$ cat src/rtl/bf16_mul_accum.sv
// Sequential bfloat16 accumulator for a dot-product reduction: sums one vector of products
// with a multi-cycle align/add/normalise datapath, truncation rounding and a sticky error code.
module bf16_mul_accum #(
   parameter int DATA_WIDTH  = 16,
   parameter int EXP_WIDTH   = 8,
   parameter int FRAC_WIDTH  = 7,
   parameter int ERROR_WIDTH = 2,
   parameter int CNT_WIDTH   = 8
) (
   input  logic                   clk,
   input  logic                   rst,
   input  logic                   in_valid,
   output logic                   in_ready,
   input  logic [DATA_WIDTH-1:0]  in_data,
   input  logic [ERROR_WIDTH-1:0] in_error,
   input  logic                   in_last,
   output logic                   out_valid,
   input  logic                   out_ready,
   output logic [DATA_WIDTH-1:0]  out_data,
   output logic [ERROR_WIDTH-1:0] out_error,
   output logic [CNT_WIDTH-1:0]   out_count
);
   // state  | meaning
   // S_IDLE | waiting for a product (in_ready high)
   // S_ALIGN| classify specials, align mantissas to the larger exponent
   // S_ADD  | signed-magnitude add/subtract
   // S_NORM | left-normalise one bit per cycle, write accumulator
   // S_OUT  | holding the vector result until out_ready
   typedef enum logic [2:0] {S_IDLE, S_ALIGN, S_ADD, S_NORM, S_OUT} state_t;

   localparam int MW = FRAC_WIDTH + 4;
   localparam logic [EXP_WIDTH-1:0]   EXP_MAX = '1;
   localparam logic [DATA_WIDTH-1:0]  QNAN    = {1'b0, EXP_MAX, 1'b1, {(FRAC_WIDTH-1){1'b0}}};
   localparam logic [ERROR_WIDTH-1:0] E_OK  = ERROR_WIDTH'(0);
   localparam logic [ERROR_WIDTH-1:0] E_OVF = ERROR_WIDTH'(1);
   localparam logic [ERROR_WIDTH-1:0] E_UNF = ERROR_WIDTH'(2);
   localparam logic [ERROR_WIDTH-1:0] E_NAN = ERROR_WIDTH'(3);

   function automatic logic [ERROR_WIDTH-1:0] merge(input logic [ERROR_WIDTH-1:0] a,
                                                    input logic [ERROR_WIDTH-1:0] b);
      if (a == E_NAN || b == E_NAN)      return E_NAN;
      else if (a == E_OVF || b == E_OVF) return E_OVF;
      else if (a == E_UNF || b == E_UNF) return E_UNF;
      else                               return E_OK;
   endfunction

   function automatic logic [DATA_WIDTH-1:0] premap(input logic [DATA_WIDTH-1:0] d,
                                                    input logic [ERROR_WIDTH-1:0] e);
      logic [EXP_WIDTH-1:0] ex;
      ex = d[DATA_WIDTH-2 -: EXP_WIDTH];
      if (e == E_NAN)        return QNAN;
      else if (e == E_OVF)   return {d[DATA_WIDTH-1], EXP_MAX, {FRAC_WIDTH{1'b0}}};
      else if (e == E_UNF)   return '0;
      else if (ex == '0)     return '0;
      else if (ex == EXP_MAX) return (d[FRAC_WIDTH-1:0] == '0) ? d : QNAN;
      else                   return d;
   endfunction

   state_t                 state;
   logic [DATA_WIDTH-1:0]  acc, op, spec_res;
   logic [ERROR_WIDTH-1:0] err;
   logic [CNT_WIDTH-1:0]   count;
   logic                   last_r, spec;
   logic [MW-1:0]          m_a, m_b, mant;
   logic                   s_a, s_b, sign_r, zero_r;
   logic [EXP_WIDTH:0]     e_r;

   logic [EXP_WIDTH-1:0]   a_exp, b_exp, er_c, d_c;
   logic [FRAC_WIDTH-1:0]  a_frac, b_frac;
   logic                   a_nan, b_nan, a_inf, b_inf, a_zero, b_zero, spec_c, sa_c, sb_c;
   logic [DATA_WIDTH-1:0]  spec_val;
   logic [MW-1:0]          ma_c, mb_full, mb_c;

   always_comb begin
      a_exp   = acc[DATA_WIDTH-2 -: EXP_WIDTH];
      b_exp   = op[DATA_WIDTH-2 -: EXP_WIDTH];
      a_frac  = acc[FRAC_WIDTH-1:0];
      b_frac  = op[FRAC_WIDTH-1:0];
      a_nan   = (a_exp == EXP_MAX) && (a_frac != '0);
      b_nan   = (b_exp == EXP_MAX) && (b_frac != '0);
      a_inf   = (a_exp == EXP_MAX) && (a_frac == '0);
      b_inf   = (b_exp == EXP_MAX) && (b_frac == '0);
      a_zero  = (a_exp == '0);
      b_zero  = (b_exp == '0);
      spec_c  = a_nan | b_nan | a_inf | b_inf | a_zero | b_zero;
      spec_val = QNAN;
      if (a_nan || b_nan || (a_inf && b_inf && (acc[DATA_WIDTH-1] != op[DATA_WIDTH-1])))
         spec_val = QNAN;
      else if (a_inf)            spec_val = acc;
      else if (b_inf)            spec_val = op;
      else if (a_zero && b_zero) spec_val = '0;
      else if (a_zero)           spec_val = op;
      else                       spec_val = acc;
      if (a_exp >= b_exp) begin
         er_c    = a_exp;
         d_c     = a_exp - b_exp;
         ma_c    = {1'b1, a_frac, 3'b000};
         mb_full = {1'b1, b_frac, 3'b000};
         sa_c    = acc[DATA_WIDTH-1];
         sb_c    = op[DATA_WIDTH-1];
      end else begin
         er_c    = b_exp;
         d_c     = b_exp - a_exp;
         ma_c    = {1'b1, b_frac, 3'b000};
         mb_full = {1'b1, a_frac, 3'b000};
         sa_c    = op[DATA_WIDTH-1];
         sb_c    = acc[DATA_WIDTH-1];
      end
      mb_c = (d_c >= EXP_WIDTH'(MW)) ? '0 : (mb_full >> d_c);
   end

   logic [MW:0] sum_c;
   assign sum_c = {1'b0, m_a} + {1'b0, m_b};

   logic                   norm_done;
   logic [DATA_WIDTH-1:0]  norm_res;
   logic [ERROR_WIDTH-1:0] norm_err;

   always_comb begin
      norm_done = 1'b0;
      norm_res  = '0;
      norm_err  = err;
      if (spec) begin
         norm_done = 1'b1;
         norm_res  = spec_res;
      end else if (zero_r) begin
         norm_done = 1'b1;
      end else if (e_r >= {1'b0, EXP_MAX}) begin
         norm_done = 1'b1;
         norm_res  = {sign_r, EXP_MAX, {FRAC_WIDTH{1'b0}}};
         norm_err  = merge(err, E_OVF);
      end else if (mant[MW-1]) begin
         norm_done = 1'b1;
         norm_res  = {sign_r, e_r[EXP_WIDTH-1:0], mant[MW-2 -: FRAC_WIDTH]};
      end else if (e_r <= (EXP_WIDTH+1)'(1)) begin
         // the next shift would take the exponent to zero: flush rather than go denormal
         norm_done = 1'b1;
         norm_err  = merge(err, E_UNF);
      end
   end

   always_ff @(posedge clk or posedge rst) begin
      if (rst) begin
         state     <= S_IDLE;
         acc       <= '0;
         err       <= E_OK;
         count     <= '0;
         op        <= '0;
         last_r    <= 1'b0;
         spec      <= 1'b0;
         spec_res  <= '0;
         m_a       <= '0;
         m_b       <= '0;
         s_a       <= 1'b0;
         s_b       <= 1'b0;
         e_r       <= '0;
         mant      <= '0;
         sign_r    <= 1'b0;
         zero_r    <= 1'b0;
         in_ready  <= 1'b1;
         out_valid <= 1'b0;
         out_data  <= '0;
         out_error <= E_OK;
         out_count <= '0;
      end else begin
         case (state)
            S_IDLE: if (in_valid && in_ready) begin
               op       <= premap(in_data, in_error);
               err      <= merge(err, in_error);
               last_r   <= in_last;
               if (count != '1) count <= count + 1'b1;
               in_ready <= 1'b0;
               state    <= S_ALIGN;
            end
            S_ALIGN: begin
               spec     <= spec_c;
               spec_res <= spec_val;
               m_a      <= ma_c;
               m_b      <= mb_c;
               s_a      <= sa_c;
               s_b      <= sb_c;
               e_r      <= {1'b0, er_c};
               state    <= S_ADD;
            end
            S_ADD: begin
               if (s_a == s_b) begin
                  zero_r <= 1'b0;
                  sign_r <= s_a;
                  if (sum_c[MW]) begin
                     mant <= sum_c[MW:1];
                     e_r  <= e_r + 1'b1;
                  end else begin
                     mant <= sum_c[MW-1:0];
                  end
               end else if (m_a >= m_b) begin
                  mant   <= m_a - m_b;
                  sign_r <= s_a;
                  zero_r <= (m_a == m_b);
               end else begin
                  mant   <= m_b - m_a;
                  sign_r <= s_b;
                  zero_r <= 1'b0;
               end
               state <= S_NORM;
            end
            S_NORM: begin
               if (norm_done) begin
                  acc <= norm_res;
                  err <= norm_err;
                  if (last_r) begin
                     out_valid <= 1'b1;
                     out_data  <= norm_res;
                     out_error <= norm_err;
                     out_count <= count;
                     state     <= S_OUT;
                  end else begin
                     in_ready <= 1'b1;
                     state    <= S_IDLE;
                  end
               end else begin
                  mant <= {mant[MW-2:0], 1'b0};
                  e_r  <= e_r - 1'b1;
               end
            end
            S_OUT: if (out_ready) begin
               out_valid <= 1'b0;
               acc       <= '0;
               err       <= E_OK;
               count     <= '0;
               in_ready  <= 1'b1;
               state     <= S_IDLE;
            end
            default: state <= S_IDLE;
         endcase
      end
   end
endmodule

$ cat config.mk
export PLATFORM = ihp-sg13g2
export DESIGN_NAME = bf16_mul_accum
export DESIGN_NICKNAME = d
export VERILOG_FILES = /design/src/rtl/bf16_mul_accum.sv
export SDC_FILE = /design/constraint.sdc
export NUM_CORES = 1
export LEC_CHECK = 0
export ABC_CLOCK_PERIOD_IN_PS = 3450
export BUFFER_PORTS_ARGS = -buffer_cell sg13g2_buf_4
export CAP_MARGIN = 20
export CELL_PAD_IN_SITES_DETAIL_PLACEMENT = 1
export CELL_PAD_IN_SITES_GLOBAL_PLACEMENT = 2
export CORE_ASPECT_RATIO = 1.1
export CORE_MARGIN = 20
export CORE_UTILIZATION = 25
export CTS_CLUSTER_DIAMETER = 120
export CTS_CLUSTER_SIZE = 8
export DETAILED_ROUTE_END_ITERATION = 10
export PLACE_DENSITY = 0.58
export SYNTH_ARGS = -nofsm -noshare
export SYNTH_HDL_FRONTEND = slang
export SYNTH_SLANG_ARGS = --single-unit
export TNS_END_PERCENT = 20
$ cat constraint.sdc
create_clock -name clk -period 3.45 [get_ports clk]
set_input_delay 0 -clock clk [delete_from_list [all_inputs] [get_ports clk]]
set_output_delay 0 -clock clk [all_outputs]
set_load 0.02 [all_outputs]
==> results of run 1 <==
-- final cells by class --
| type | instances | share of cell area, % |
|---|---|---|
| Timing Repair Buffer | 195 | 10.3 |
| Clock buffer | 49 | 7.63 |
| Sequential cell | 134 | 33.3 |
| Clock inverter | 6 | 0.166 |
| Inverter | 70 | 1.93 |
| Multi-Input combinational cell | 897 | 46.7 |
-- worst paths after layout --
path                                     end  slack, ns  cells past startpoint
worst max-delay path                  m_b[6]       0.95                     12
max in group asynchronous            mant[6]       2.47                      6
worst max register to register        m_b[6]       0.95                     12
min in group clk                   out_valid       0.17                      3
worst min register to register        op[10]       0.29                      2
worst min-delay path            out_error[0]       0.06                      2
-- registers in the layout (all words and copies together) (netlist names) --
signal     flops
in_ready       1
s_a            1
state          3
count          8
spec_res      16
e_r            9
mant          11
op            16
out_count      8
m_b           11
sign_r         1
out_valid      1
s_b            1
err            2
acc           16
last_r         1
out_data      16
spec           1
zero_r         1
m_a            8
out_error      2
-- kinds of logic (layout without fill, tap and decap cells) --
kind of cell | after synthesis | in the layout | synth area share, %
muxes | 61 | 61 | 6.93
xor gates and xnor gates | 28 | 28 | 2.33
DFF | 134 | 134 | 37.7
buffers and inverters | 198 | 320 | 9.51
AOI/OAI and AO/OA | 359 | 359 | 20.6
and+or+nand+nor | 449 | 449 | 22.9
-- metal layers --
metal   vias to the layer above  wire (µm)  GRT usage [%]
Metal1                     4668          -              -
Metal2                     4427      26100           17.2
Metal3                      110      20200           10.3
Metal4                        0        862         0.0597
Metal5                        -          0              0
-- power by group --
group          total, mW  internal (mW)  switching (mW)
Clock               1.98           1.38           0.598
Sequential          2.07           2.07               0
Combinational     0.0716         0.0344          0.0370
-- worst max-delay path, stage by stage, from the launching register on --
cell and delay [ns]:
dfrbpq_1 0.18, buf_1 0.21, nand2b_2 0.13, a221oi_1 0.22, o21ai_1 0.23, a21oi_2 0.23
a221oi_1 0.14, a221oi_1 0.31, buf_1 0.25, mux2_1 0.23, nand3_1 0.05, a21oi_1 0.08
a21o_1 0.11
-- cell usage after synthesis, types with 20 or more instances --
cell / n / area [µm²]
a21o_1: 27 / 343
a21oi_1: 83 / 753
a221oi_1: 26 / 377
a22oi_1: 48 / 521
and2_1: 23 / 209
buf_1: 84 / 610
dfrbpq_1: 134 / 6560
inv_1: 70 / 381
mux2_1: 55 / 998
nand2_1: 112 / 813
nand2b_1: 31 / 281
nand3_1: 53 / 481
nand4_1: 20 / 218
nor2_1: 76 / 552
nor2b_1: 28 / 254
nor3_1: 28 / 254
nor4_1: 25 / 272
o21ai_1: 173 / 1570
-- timing repair --
item                      in CTS  in global routing
hold endpoints to repair      24                  0
hold buffers                  27                  0
gates resized for setup        0                  0
-- through the flow --
stage | hold slack (ns) | cell area [µm²] | setup WS (ns) | total power, mW
after global placement | 0.172 | 17700 | 1.04 | 2.14
after CTS | 0.0275 | 19700 | 0.985 | 4.15
after floorplan | 0.0689 | 17400 | 0.953 | 2.12
after global routing | 0.0635 | 19700 | 0.690 | 4.24
after detailed placement | 0.177 | 17700 | 0.994 | 2.14
final | 0.0632 | 19700 | 0.955 | 4.12
==> key figures, run 1 <==
Critical path
  • CP max FO: 8
  • CP arrival: 2.75 ns
  • CP endpoint kind: flip-flop
  • CP Class: reg -> reg
  • Worst Setup Start Kind: flip-flop
  • Crit path required time: 3.71 ns
  • R2r startpoint: acc[8]
  • Worst Setup SP: acc[8]

GRT
  • Initial antenna violation count: 0
  • GRT Util Overall: about 6.7%
  • Global route overflow: 0
  • Global-route wire length before repair: 71,400 µm
  • Largest net degree at the start of global routing: 17
  • Vias in the first global route: 9,753

Floorplanning
  • Core Box Area: 68,500 µm²
  • IO Pins: 51
  • Die area: 92,500 µm²
  • Starting density of the core: 25.5%
  • Tap Count: 0
  • Site row count: 72
  • Die width: 292 µm
  • Die Span Y: 317 µm

Timing
  • Actual slew at the worst max-slew pin: 0.617 ns
  • Final Cycle Share: 72.3%
  • Finish-stage setup viols: 0
  • Final Skew: 0.00857 ns
  • Fin crit period: 2.50 ns
  • Max Clock Freq: 0.401 GHz
  • Slew HR: 75.4%
  • RSZ-0062 raised after global routing: false
  • Max-fanout violation count: 1
  • Slew Limit Fails: 0
  • Hold Violations, Final: 0
  • Setup tns final: 0 ns

Yosys
  • Mapped Area: 17,400 µm²
  • Syn_area_per_cell: 14.2 µm²
  • Unique masters post-synth: 39
  • Mapped Cells: 1,229
  • Seq/Total Area, Yosys: 37.7%
  • Synth warn: 1
  • Seq cells post-synth: 134
  • Syn_nets: around 1,300
  • Synth Flop Type: dfrbpq_1

Clock tree
  • Root Driver: buf_8
  • CTS Sinks: roughly 130
  • Worst skew pair latency: 0.37 ns
  • H-tree levels: 5
  • CTS Buffer Depth: 3
  • Setup bufs post-CTS: 0
  • Num CTS Buffers: between 40 and 50
  • Clock-pin slew on the worst setup and hold paths: roughly 0.03 ns
  • CTS tree: built

Cells and area
  • Post-layout util: around 29%
  • Area occupied by multi-input gates: 9210 µm²
  • Area grow syn2layout: 13.1%
  • Final net count: 1,370
  • Commonest non-fill, non-tap cell in the layout: o21ai_1
  • Fillcell total: around 5,000
  • Ratio of cells with drive above 1 in the final layout: 8.51%
  • Most frequent cells in the layout: 173 x o21ai_1, 134 x dfrbpq_1, 116 x buf_1
  • Final Non-Filler Cells: around 1,400
  • # diodes: 0
  • Storage cell area: 6560 µm²

Detailed routing
  • DRT Wirelength: 47,200 µm
  • # DRC: 0
  • First-pass iteration count of the detailed router: 4
  • ANT nets after route: 0
  • DR vias: 9,205
  • Routed len/inst: 34.9 µm
  • Detailed Route Iter0 Violations: approximately 390
  • DR vias/cell: just under 7

Placement
  • Dpl hpwl: 37,900 µm
  • IO Port Bufs: 50
  • RePlAce Congestion: 0.497
  • Dpl cells: between 1,000 and 1,500

Run
  • # Max-Cap Violations: 0

Power
  • Pwr Density: 209 nW/µm²
  • P_leak: around 3000 nW
  • Max IR drop VDD: 2320 µV

Outcome
  • Status: finished, violations left
  • Failing checks: fanout limit

Min path
  • Worst hold path type: in -> async
(Power assumes the default switching activity.)
==> inputs of run 2 (changes only) <==
--- a/config.mk
+++ b/config.mk
@@ -5,7 +5,7 @@
 export SDC_FILE = /design/constraint.sdc
 export NUM_CORES = 1
 export LEC_CHECK = 0
-export ABC_CLOCK_PERIOD_IN_PS = 3450
+export ABC_CLOCK_PERIOD_IN_PS = 2340
 export BUFFER_PORTS_ARGS = -buffer_cell sg13g2_buf_4
 export CAP_MARGIN = 20
 export CELL_PAD_IN_SITES_DETAIL_PLACEMENT = 1
==> constraint.sdc (replaced) <==
create_clock -name clk -period 2.34 [get_ports clk]
set_input_delay 0 -clock clk [delete_from_list [all_inputs] [get_ports clk]]
set_output_delay 0 -clock clk [all_outputs]
set_load 0.02 [all_outputs]
==> run 2 against run 1 <==
The run still ends with fanout limit unresolved. Wire length is 3.7% higher. Die area unchanged. Flip-flop and latch count unchanged. Non-clock buffer count increased by 48. First-iteration DRC count grew 13%. Final area is 1.9% higher. Critical path depth shrank 1.
==> key figures, run 2 (synthesis results as in run 1) <==
Outcome
  • Status: finished, violations left
  • Failing checks: fanout limit

Critical path
  • Cells on worst reg2reg path: 11 (-1)
  • CP Class: reg -> reg
  • R2R setup slack: 0.17 ns (-0.79 ns)
  • Crit path required time: 2.59 ns (-1.12 ns)
  • R2R Path End: e_r[0]
  • CP endpoint kind: flip-flop
  • Worst Setup Start Kind: flip-flop
  • CP max FO: 7 (-1)
  • CP arrival: 2.42 ns (-0.33 ns)
  • Worst Setup SP: m_b[3]
  • R2r startpoint: m_b[3]

Floorplanning
  • Die width: 292 µm (unchanged)
  • IO Pins: 51 (unchanged)
  • Site row count: 72 (unchanged)
  • Starting density of the core: 25.5% (unchanged)
  • Die area: 92,500 µm² (unchanged)
  • Die Span Y: 317 µm (unchanged)
  • Core Box Area: 68,500 µm² (unchanged)
  • Tap Count: 0 (unchanged)

Placement
  • RePlAce Congestion: 0.498 (+0.18%)
  • Dpl hpwl: 39,500 µm (+4.2%)
  • IO Port Bufs: 50 (unchanged)
  • Dpl cells: 1,315 (+3.6%)
  • Placed Area: 18,100 µm² (+2.1%)
  • Setup WS pre-CTS: 0.101 ns (-0.893 ns)

Detailed routing
  • ANT nets after route: 0 (unchanged)
  • DR vias/cell: 6.68 (-2.0%)
  • DR vias: 9,342 (+1.5%)
  • Routed Metal3 length: 20,800 µm (+3.3%)
  • First-pass iteration count of the detailed router: 6 (+2)
  • Post-route Metal2 wirelength: 27,400 µm (+5.0%)
  • Detailed Route Iter0 Violations: 435 (+13%)
  • DRT Wirelength: 48,900 µm (+3.7%)
  • Wire length on Metal4: 664 µm (-23%)
  • Uppermost routed layer: Metal5
  • # DRC: 0 (unchanged)
  • Routed len/inst: 35.0 µm (+0.18%)

Cells and area
  • Area occupied by multi-input gates: 9220 µm² (about the same)
  • Final net count: 1,418 (+3.5%)
  • Ratio of cells with drive above 1 in the final layout: 9.44% (+0.92 points)
  • Final Non-Filler Cells: 1,399 (+3.6%)
  • # diodes: 0 (unchanged)
  • Most frequent cells in the layout: 173 x o21ai_1, 154 x buf_1, 133 x dfrbpq_1
  • Area grow syn2layout: 15.2%
  • Commonest non-fill, non-tap cell in the layout: o21ai_1
  • Fillcell total: 5,016 (-0.020%)
  • Post-route cell area: 20,100 µm² (+1.9%)
  • Storage cell area: 6570 µm² (about the same)

Clock tree
  • Num CTS Buffers: 49 (unchanged)
  • H-tree levels: 5 (unchanged)
  • Clock-pin slew on the worst setup and hold paths: 0.03 ns (about the same)
  • CTS Buffer Depth: 3 (unchanged)
  • Worst skew pair latency: 0.38 ns (about the same)
  • CTS tree: built
  • Root Driver: buf_8
  • CTS Sinks: 134 (unchanged)

Power
  • Max IR drop VDD: 4000 µV (+72%)
  • Total power draw: 6.11 mW (+48%)
  • Pwr Density: 304 nW/µm² (+45%)
  • P_leak: 3010 nW (-0.90%)

Min path
  • Worst hold path type: in -> reg
  • HP Start: out_ready
  • Hold Crit Depth: 3
  • Worst hold endpoint: out_valid

Timing
  • Final Cycle Share: 92.9% (+21 points)
  • Hold Violations, Final: 0 (unchanged)
  • Final Hold Slack: 0.162 ns (+0.0984 ns)
  • Actual slew at the worst max-slew pin: 0.422 ns (-0.195 ns)
  • Max-fanout violation count: 1 (unchanged)
  • Fin crit period: 2.17 ns (-0.321 ns)
  • Slew Limit Fails: 0 (unchanged)
  • Slew HR: 83.2% (+7.8 points)
  • Final Skew: 0.0103 ns (+0.00171 ns)
  • Finish-stage setup viols: 0 (unchanged)
  • Min setup slack post-route: 0.165 ns (-0.789 ns)
  • RSZ-0062 raised after global routing: true
  • Max Clock Freq: 0.460 GHz (+15%)

GRT
  • Largest net degree at the start of global routing: 17 (unchanged)
  • Global route overflow: 0 (unchanged)
  • GRT Util Overall: 6.92% (+0.21 points)
  • Global-route wire length before repair: 73,200 µm (+2.5%)
  • Initial antenna violation count: 0 (unchanged)
  • Vias in the first global route: 9,809 (+0.57%)

Run
  • # Max-Cap Violations: 0 (unchanged)
[run 2: changes by cell type in the layout (fill, tap and decap cells not counted), moves of 2 or more]
| cell | before | now |
|---|---|---|
| buf_1 | 116 | 154 |
| buf_2 | 2 | 13 |
| buf_4 | 50 | 52 |
| dlygate4sd3_1 | 27 | 24 |
[run 2: repair_timing]
| item | 4_1_cts | 5_1_grt |
|---|---|---|
| resized for setup | 0 | 5 |
| setup buffers | 0 | 5 |
| hold buffers | 24 | 0 |
| endpoints found under the setup margin | 0 | 17 |
| endpoints found under the hold margin | 27 | 0 |
[run 2: cell type report]
class                   count  share of cell area, %
multi-input cells         897                   45.9
clock inverters             6                  0.163
repair buffers            243                   11.9
inverters                  70                   1.91
flip-flops and latches    134                   32.7
clock buffers              49                   7.49
[run 2: per-stage QoR]
stage	util (%)	setup TNS [ns]
3_3_place_gp	26.4	0
6_report	29.3	0
4_1_cts	29.3	0
2_1_floorplan	-	0
5_1_grt	29.3	-0.0138
3_5_place_dp	26.4	0
[run 2: critical path, cell delays in order, from the launching register on]
cell and delay (ns):
dfrbpq_1 0.23, nand3_1 0.10, a21o_1 0.16, o21ai_1 0.14, a21o_1 0.20, a221oi_1 0.14
o21ai_1 0.21, nand4_1 0.22, buf_1 0.16, a21o_1 0.22, buf_2 0.15, o21ai_1 0.10
[run 2: how the worst max path moves through the flow]
| stage | end | slack, ns | depth (start not counted) |
|---|---|---|---|
| 5_1_grt | e_r[4] | -0.009 | 11 |
| 3_3_place_gp | e_r[2] | 0.16 | 11 |
| 4_1_cts | m_b[1] | 0.1 | 12 |
| 6_report | e_r[0] | 0.17 | 11 |
| 2_1_floorplan | m_b[0] | 0.28 | 16 |
| 3_5_place_dp | m_b[2] | 0.10 | 12 |
[run 2: metal layers]
metal   track usage [%]  up-vias
Metal1                -     4760
Metal2             17.8     4482
Metal3             10.6       98
Metal4          0.00918        2
Metal5                0        -
[run 2: report_power, final]
group | switching, mW | internal (mW) | total, mW
registers | 0 | 3.06 | 3.06
clock network | 0.911 | 2.03 | 2.95
logic | 0.0567 | 0.0481 | 0.105
total | 0.968 | 5.14 | 6.11
==> inputs of run 3 (changes only) <==
--- a/config.mk
+++ b/config.mk
@@ -13,6 +13,7 @@
 export CORE_ASPECT_RATIO = 1.1
 export CORE_MARGIN = 20
 export CORE_UTILIZATION = 25
+export CTS_BUF_LIST = sg13g2_buf_4 sg13g2_buf_8
 export CTS_CLUSTER_DIAMETER = 120
 export CTS_CLUSTER_SIZE = 8
 export DETAILED_ROUTE_END_ITERATION = 10
==> run 3 against run 2 <==
The run still ends with fanout limit unresolved. Clock power fell by 20%. Via count barely moved. Power fell by 9.5%. Wire length barely moved. Register-to-register slack improved by 0.03 ns. Critical path type unchanged. Largest power group unchanged.
==> key figures, run 3 (synthesis results as in run 1) <==
Critical path
  • Crit path required time: 2.51 ns (-0.08 ns)
  • Crit-path leading delay family: simple AND/OR/NAND/NOR gates
  • R2r startpoint: op[12]
  • CP max FO: 8 (+1)
  • Worst path max stage delay: 0.28 ns (+0.05 ns)
  • CP most frequent cell: buf_1
  • Crit-path cells: xor2_1 > nor2_2 > nand4_1 > buf_1 > a21o_1 > buf_1 > and4_1 > or4_1 > nor3_2 > a22oi_1 > or3_1 > o21ai_1
  • Buffers & Inverters on Critical Path: 2 (unchanged)
  • Slowest CP cell: dfrbpq_1
  • R2R Path End: m_b[5]
  • CP endpoint kind: flip-flop
  • R2R setup slack: 0.19 ns (+0.03 ns)
  • CP Class: reg -> reg
  • CP arrival: 2.32 ns (-0.10 ns)
  • Worst Setup Start Kind: flip-flop
  • Cells on worst reg2reg path: 12 (+1)

Detailed routing
  • DR vias: 9,343 (+0.011%)
  • # DRC: 0 (unchanged)
  • DRT Wirelength: 48,900 µm (about the same)
  • First-pass iteration count of the detailed router: 4 (-2)
  • DR vias/cell: 6.68 (about the same)
  • Routed len/inst: 35.0 µm (about the same)
  • Detailed Route Iter0 Violations: 458 (+5.3%)
  • ANT nets after route: 0 (unchanged)
  • Post-route Metal2 wirelength: 27,200 µm (-0.93%)
  • Routed Metal3 length: 20,900 µm (+0.32%)
  • Wire length on Metal4: 831 µm (+25%)

Clock tree
  • Clock-pin slew on the worst setup and hold paths: 0.02 ns (about the same)
  • CTS Sinks: 134 (unchanged)
  • H-tree levels: 5 (unchanged)
  • CTS tree: built
  • Root Driver: buf_8
  • CTS Buffer Depth: 3 (unchanged)
  • Worst skew pair latency: 0.31 ns (-0.07 ns)
  • Num CTS Buffers: 49 (unchanged)

Timing
  • RSZ-0062 raised after global routing: false
  • Final Skew: 0.0108 ns (+0.000540 ns)
  • Final Hold Slack: 0.229 ns (+0.0677 ns)
  • Actual slew at the worst max-slew pin: 0.423 ns (+0.00129 ns)
  • Fin crit period: 2.15 ns (-0.0291 ns)
  • Final Cycle Share: 91.7% (-1.2 points)
  • Slew Limit Fails: 0 (unchanged)
  • Min setup slack post-route: 0.194 ns (+0.0291 ns)
  • Max-fanout violation count: 1 (unchanged)
  • Hold Violations, Final: 0 (unchanged)
  • Setup tns final: 0 ns (unchanged)
  • Max Clock Freq: 0.466 GHz (+1.4%)
  • Finish-stage setup viols: 0 (unchanged)
  • Slew HR: 83.1% (about the same)

GRT
  • Largest net degree at the start of global routing: 17 (unchanged)
  • GRT Util Overall: 6.90% (-0.017 points)
  • Global route overflow: 0 (unchanged)
  • Vias in the first global route: 9,827 (+0.18%)
  • Initial antenna violation count: 0 (unchanged)
  • Global-route wire length before repair: 73,000 µm (-0.23%)

Placement
  • IO Port Bufs: 50 (unchanged)
  • RePlAce Congestion: 0.498 (unchanged)
  • Setup WS pre-CTS: 0.101 ns (unchanged)
  • Dpl hpwl: 39,500 µm (unchanged)

Power
  • Total power draw: 5.53 mW (-9.5%)
  • Max IR drop VDD: 4000 µV (about the same)
  • P_leak: 3030 nW (+0.41%)
  • Pwr Density: 280 nW/µm² (-7.8%)

Min path
  • HP Start: out_ready
  • Worst hold endpoint: out_valid
  • Worst hold path type: in -> reg
  • Hold Crit Depth: 3 (unchanged)

Cells and area
  • Ratio of cells with drive above 1 in the final layout: 9.51% (+0.078 points)
  • Most frequent cells in the layout: 173 x o21ai_1, 154 x buf_1, 133 x dfrbpq_1
  • Final net count: 1,417 (-0.071%)
  • # diodes: 0 (unchanged)
  • Commonest non-fill, non-tap cell in the layout: o21ai_1
  • Area grow syn2layout: 13.2%

Floorplanning
  • Tap Count: 0 (unchanged)
  • Die area: 92,500 µm² (unchanged)
  • Core Box Area: 68,500 µm² (unchanged)
  • Die width: 292 µm (unchanged)
  • Site row count: 72 (unchanged)
  • Starting density of the core: 25.5% (unchanged)
  • IO Pins: 51 (unchanged)
  • Die Span Y: 317 µm (unchanged)

Outcome
  • Failing checks: fanout limit
  • Status: finished, violations left

Run
  • # Max-Cap Violations: 0 (unchanged)
run 3: cell types whose count changed in the layout (fill, tap and decap cells not counted), sizes merged:
cell / before / now
dlygate4sd3: 24 / 23
run 3: final cells by class:
cell class	count	area [µm²]
Fill cell	5042	48700
Multi-Input combinational cell	897	9220
Sequential cell	134	6570
Timing Repair Buffer	242	2370
Clock buffer	49	1160
Inverter	70	383
Clock inverter	6	32.7
run 3: worst max path at each step:
stage             from  slack, ns  cells after the start      to
2_1_floorplan    op[7]       0.28                     16  m_b[0]
3_3_place_gp    m_a[5]       0.16                     11  e_r[2]
3_5_place_dp   acc[12]       0.10                     12  m_b[2]
4_1_cts        acc[12]        0.1                     12  m_b[1]
5_1_grt         acc[8]      0.002                     12  m_b[1]
6_report        op[12]       0.19                     12  m_b[5]
run 3: metal layers:
| layer | track usage, % | share of wire [%] | vias up |
|---|---|---|---|
| Metal2 | 17.7 | 56 | 4468 |
| Metal5 | 0 | 0 | - |
| Metal1 | - | - | 4756 |
| Metal4 | 0.0551 | 1.7 | 0 |
| Metal3 | 10.6 | 43 | 119 |
run 3: report_power, final:
group / switching (mW) / internal (mW)
Sequential: 0 / 3.06
Clock: 0.827 / 1.54
Combinational: 0.0566 / 0.0481
Total: 0.883 / 4.64
run 3: worst min-delay path, cell delays in order:
cell,delay (ns)
dlygate4sd3_1,0.35
buf_4,0.10
a22oi_1,0.05
run 3: timing repair:
item | in CTS | in global routing
endpoints found under the setup margin | 0 | 18
endpoints found under the hold margin | 25 | 0
resized for setup | 0 | 6
setup buffers | 0 | 5
hold buffers | 23 | 0
run 3: metrics by stage:
stage          cell area [µm²]  instances  util (%)
2_1_floorplan            17400       1229         -
5_1_grt                  19700       1398      28.8
3_5_place_dp             18100       1315      26.4
3_3_place_gp             18100       1315      26.4
6_report                 19700       1398      28.8
4_1_cts                  19700       1393      28.7
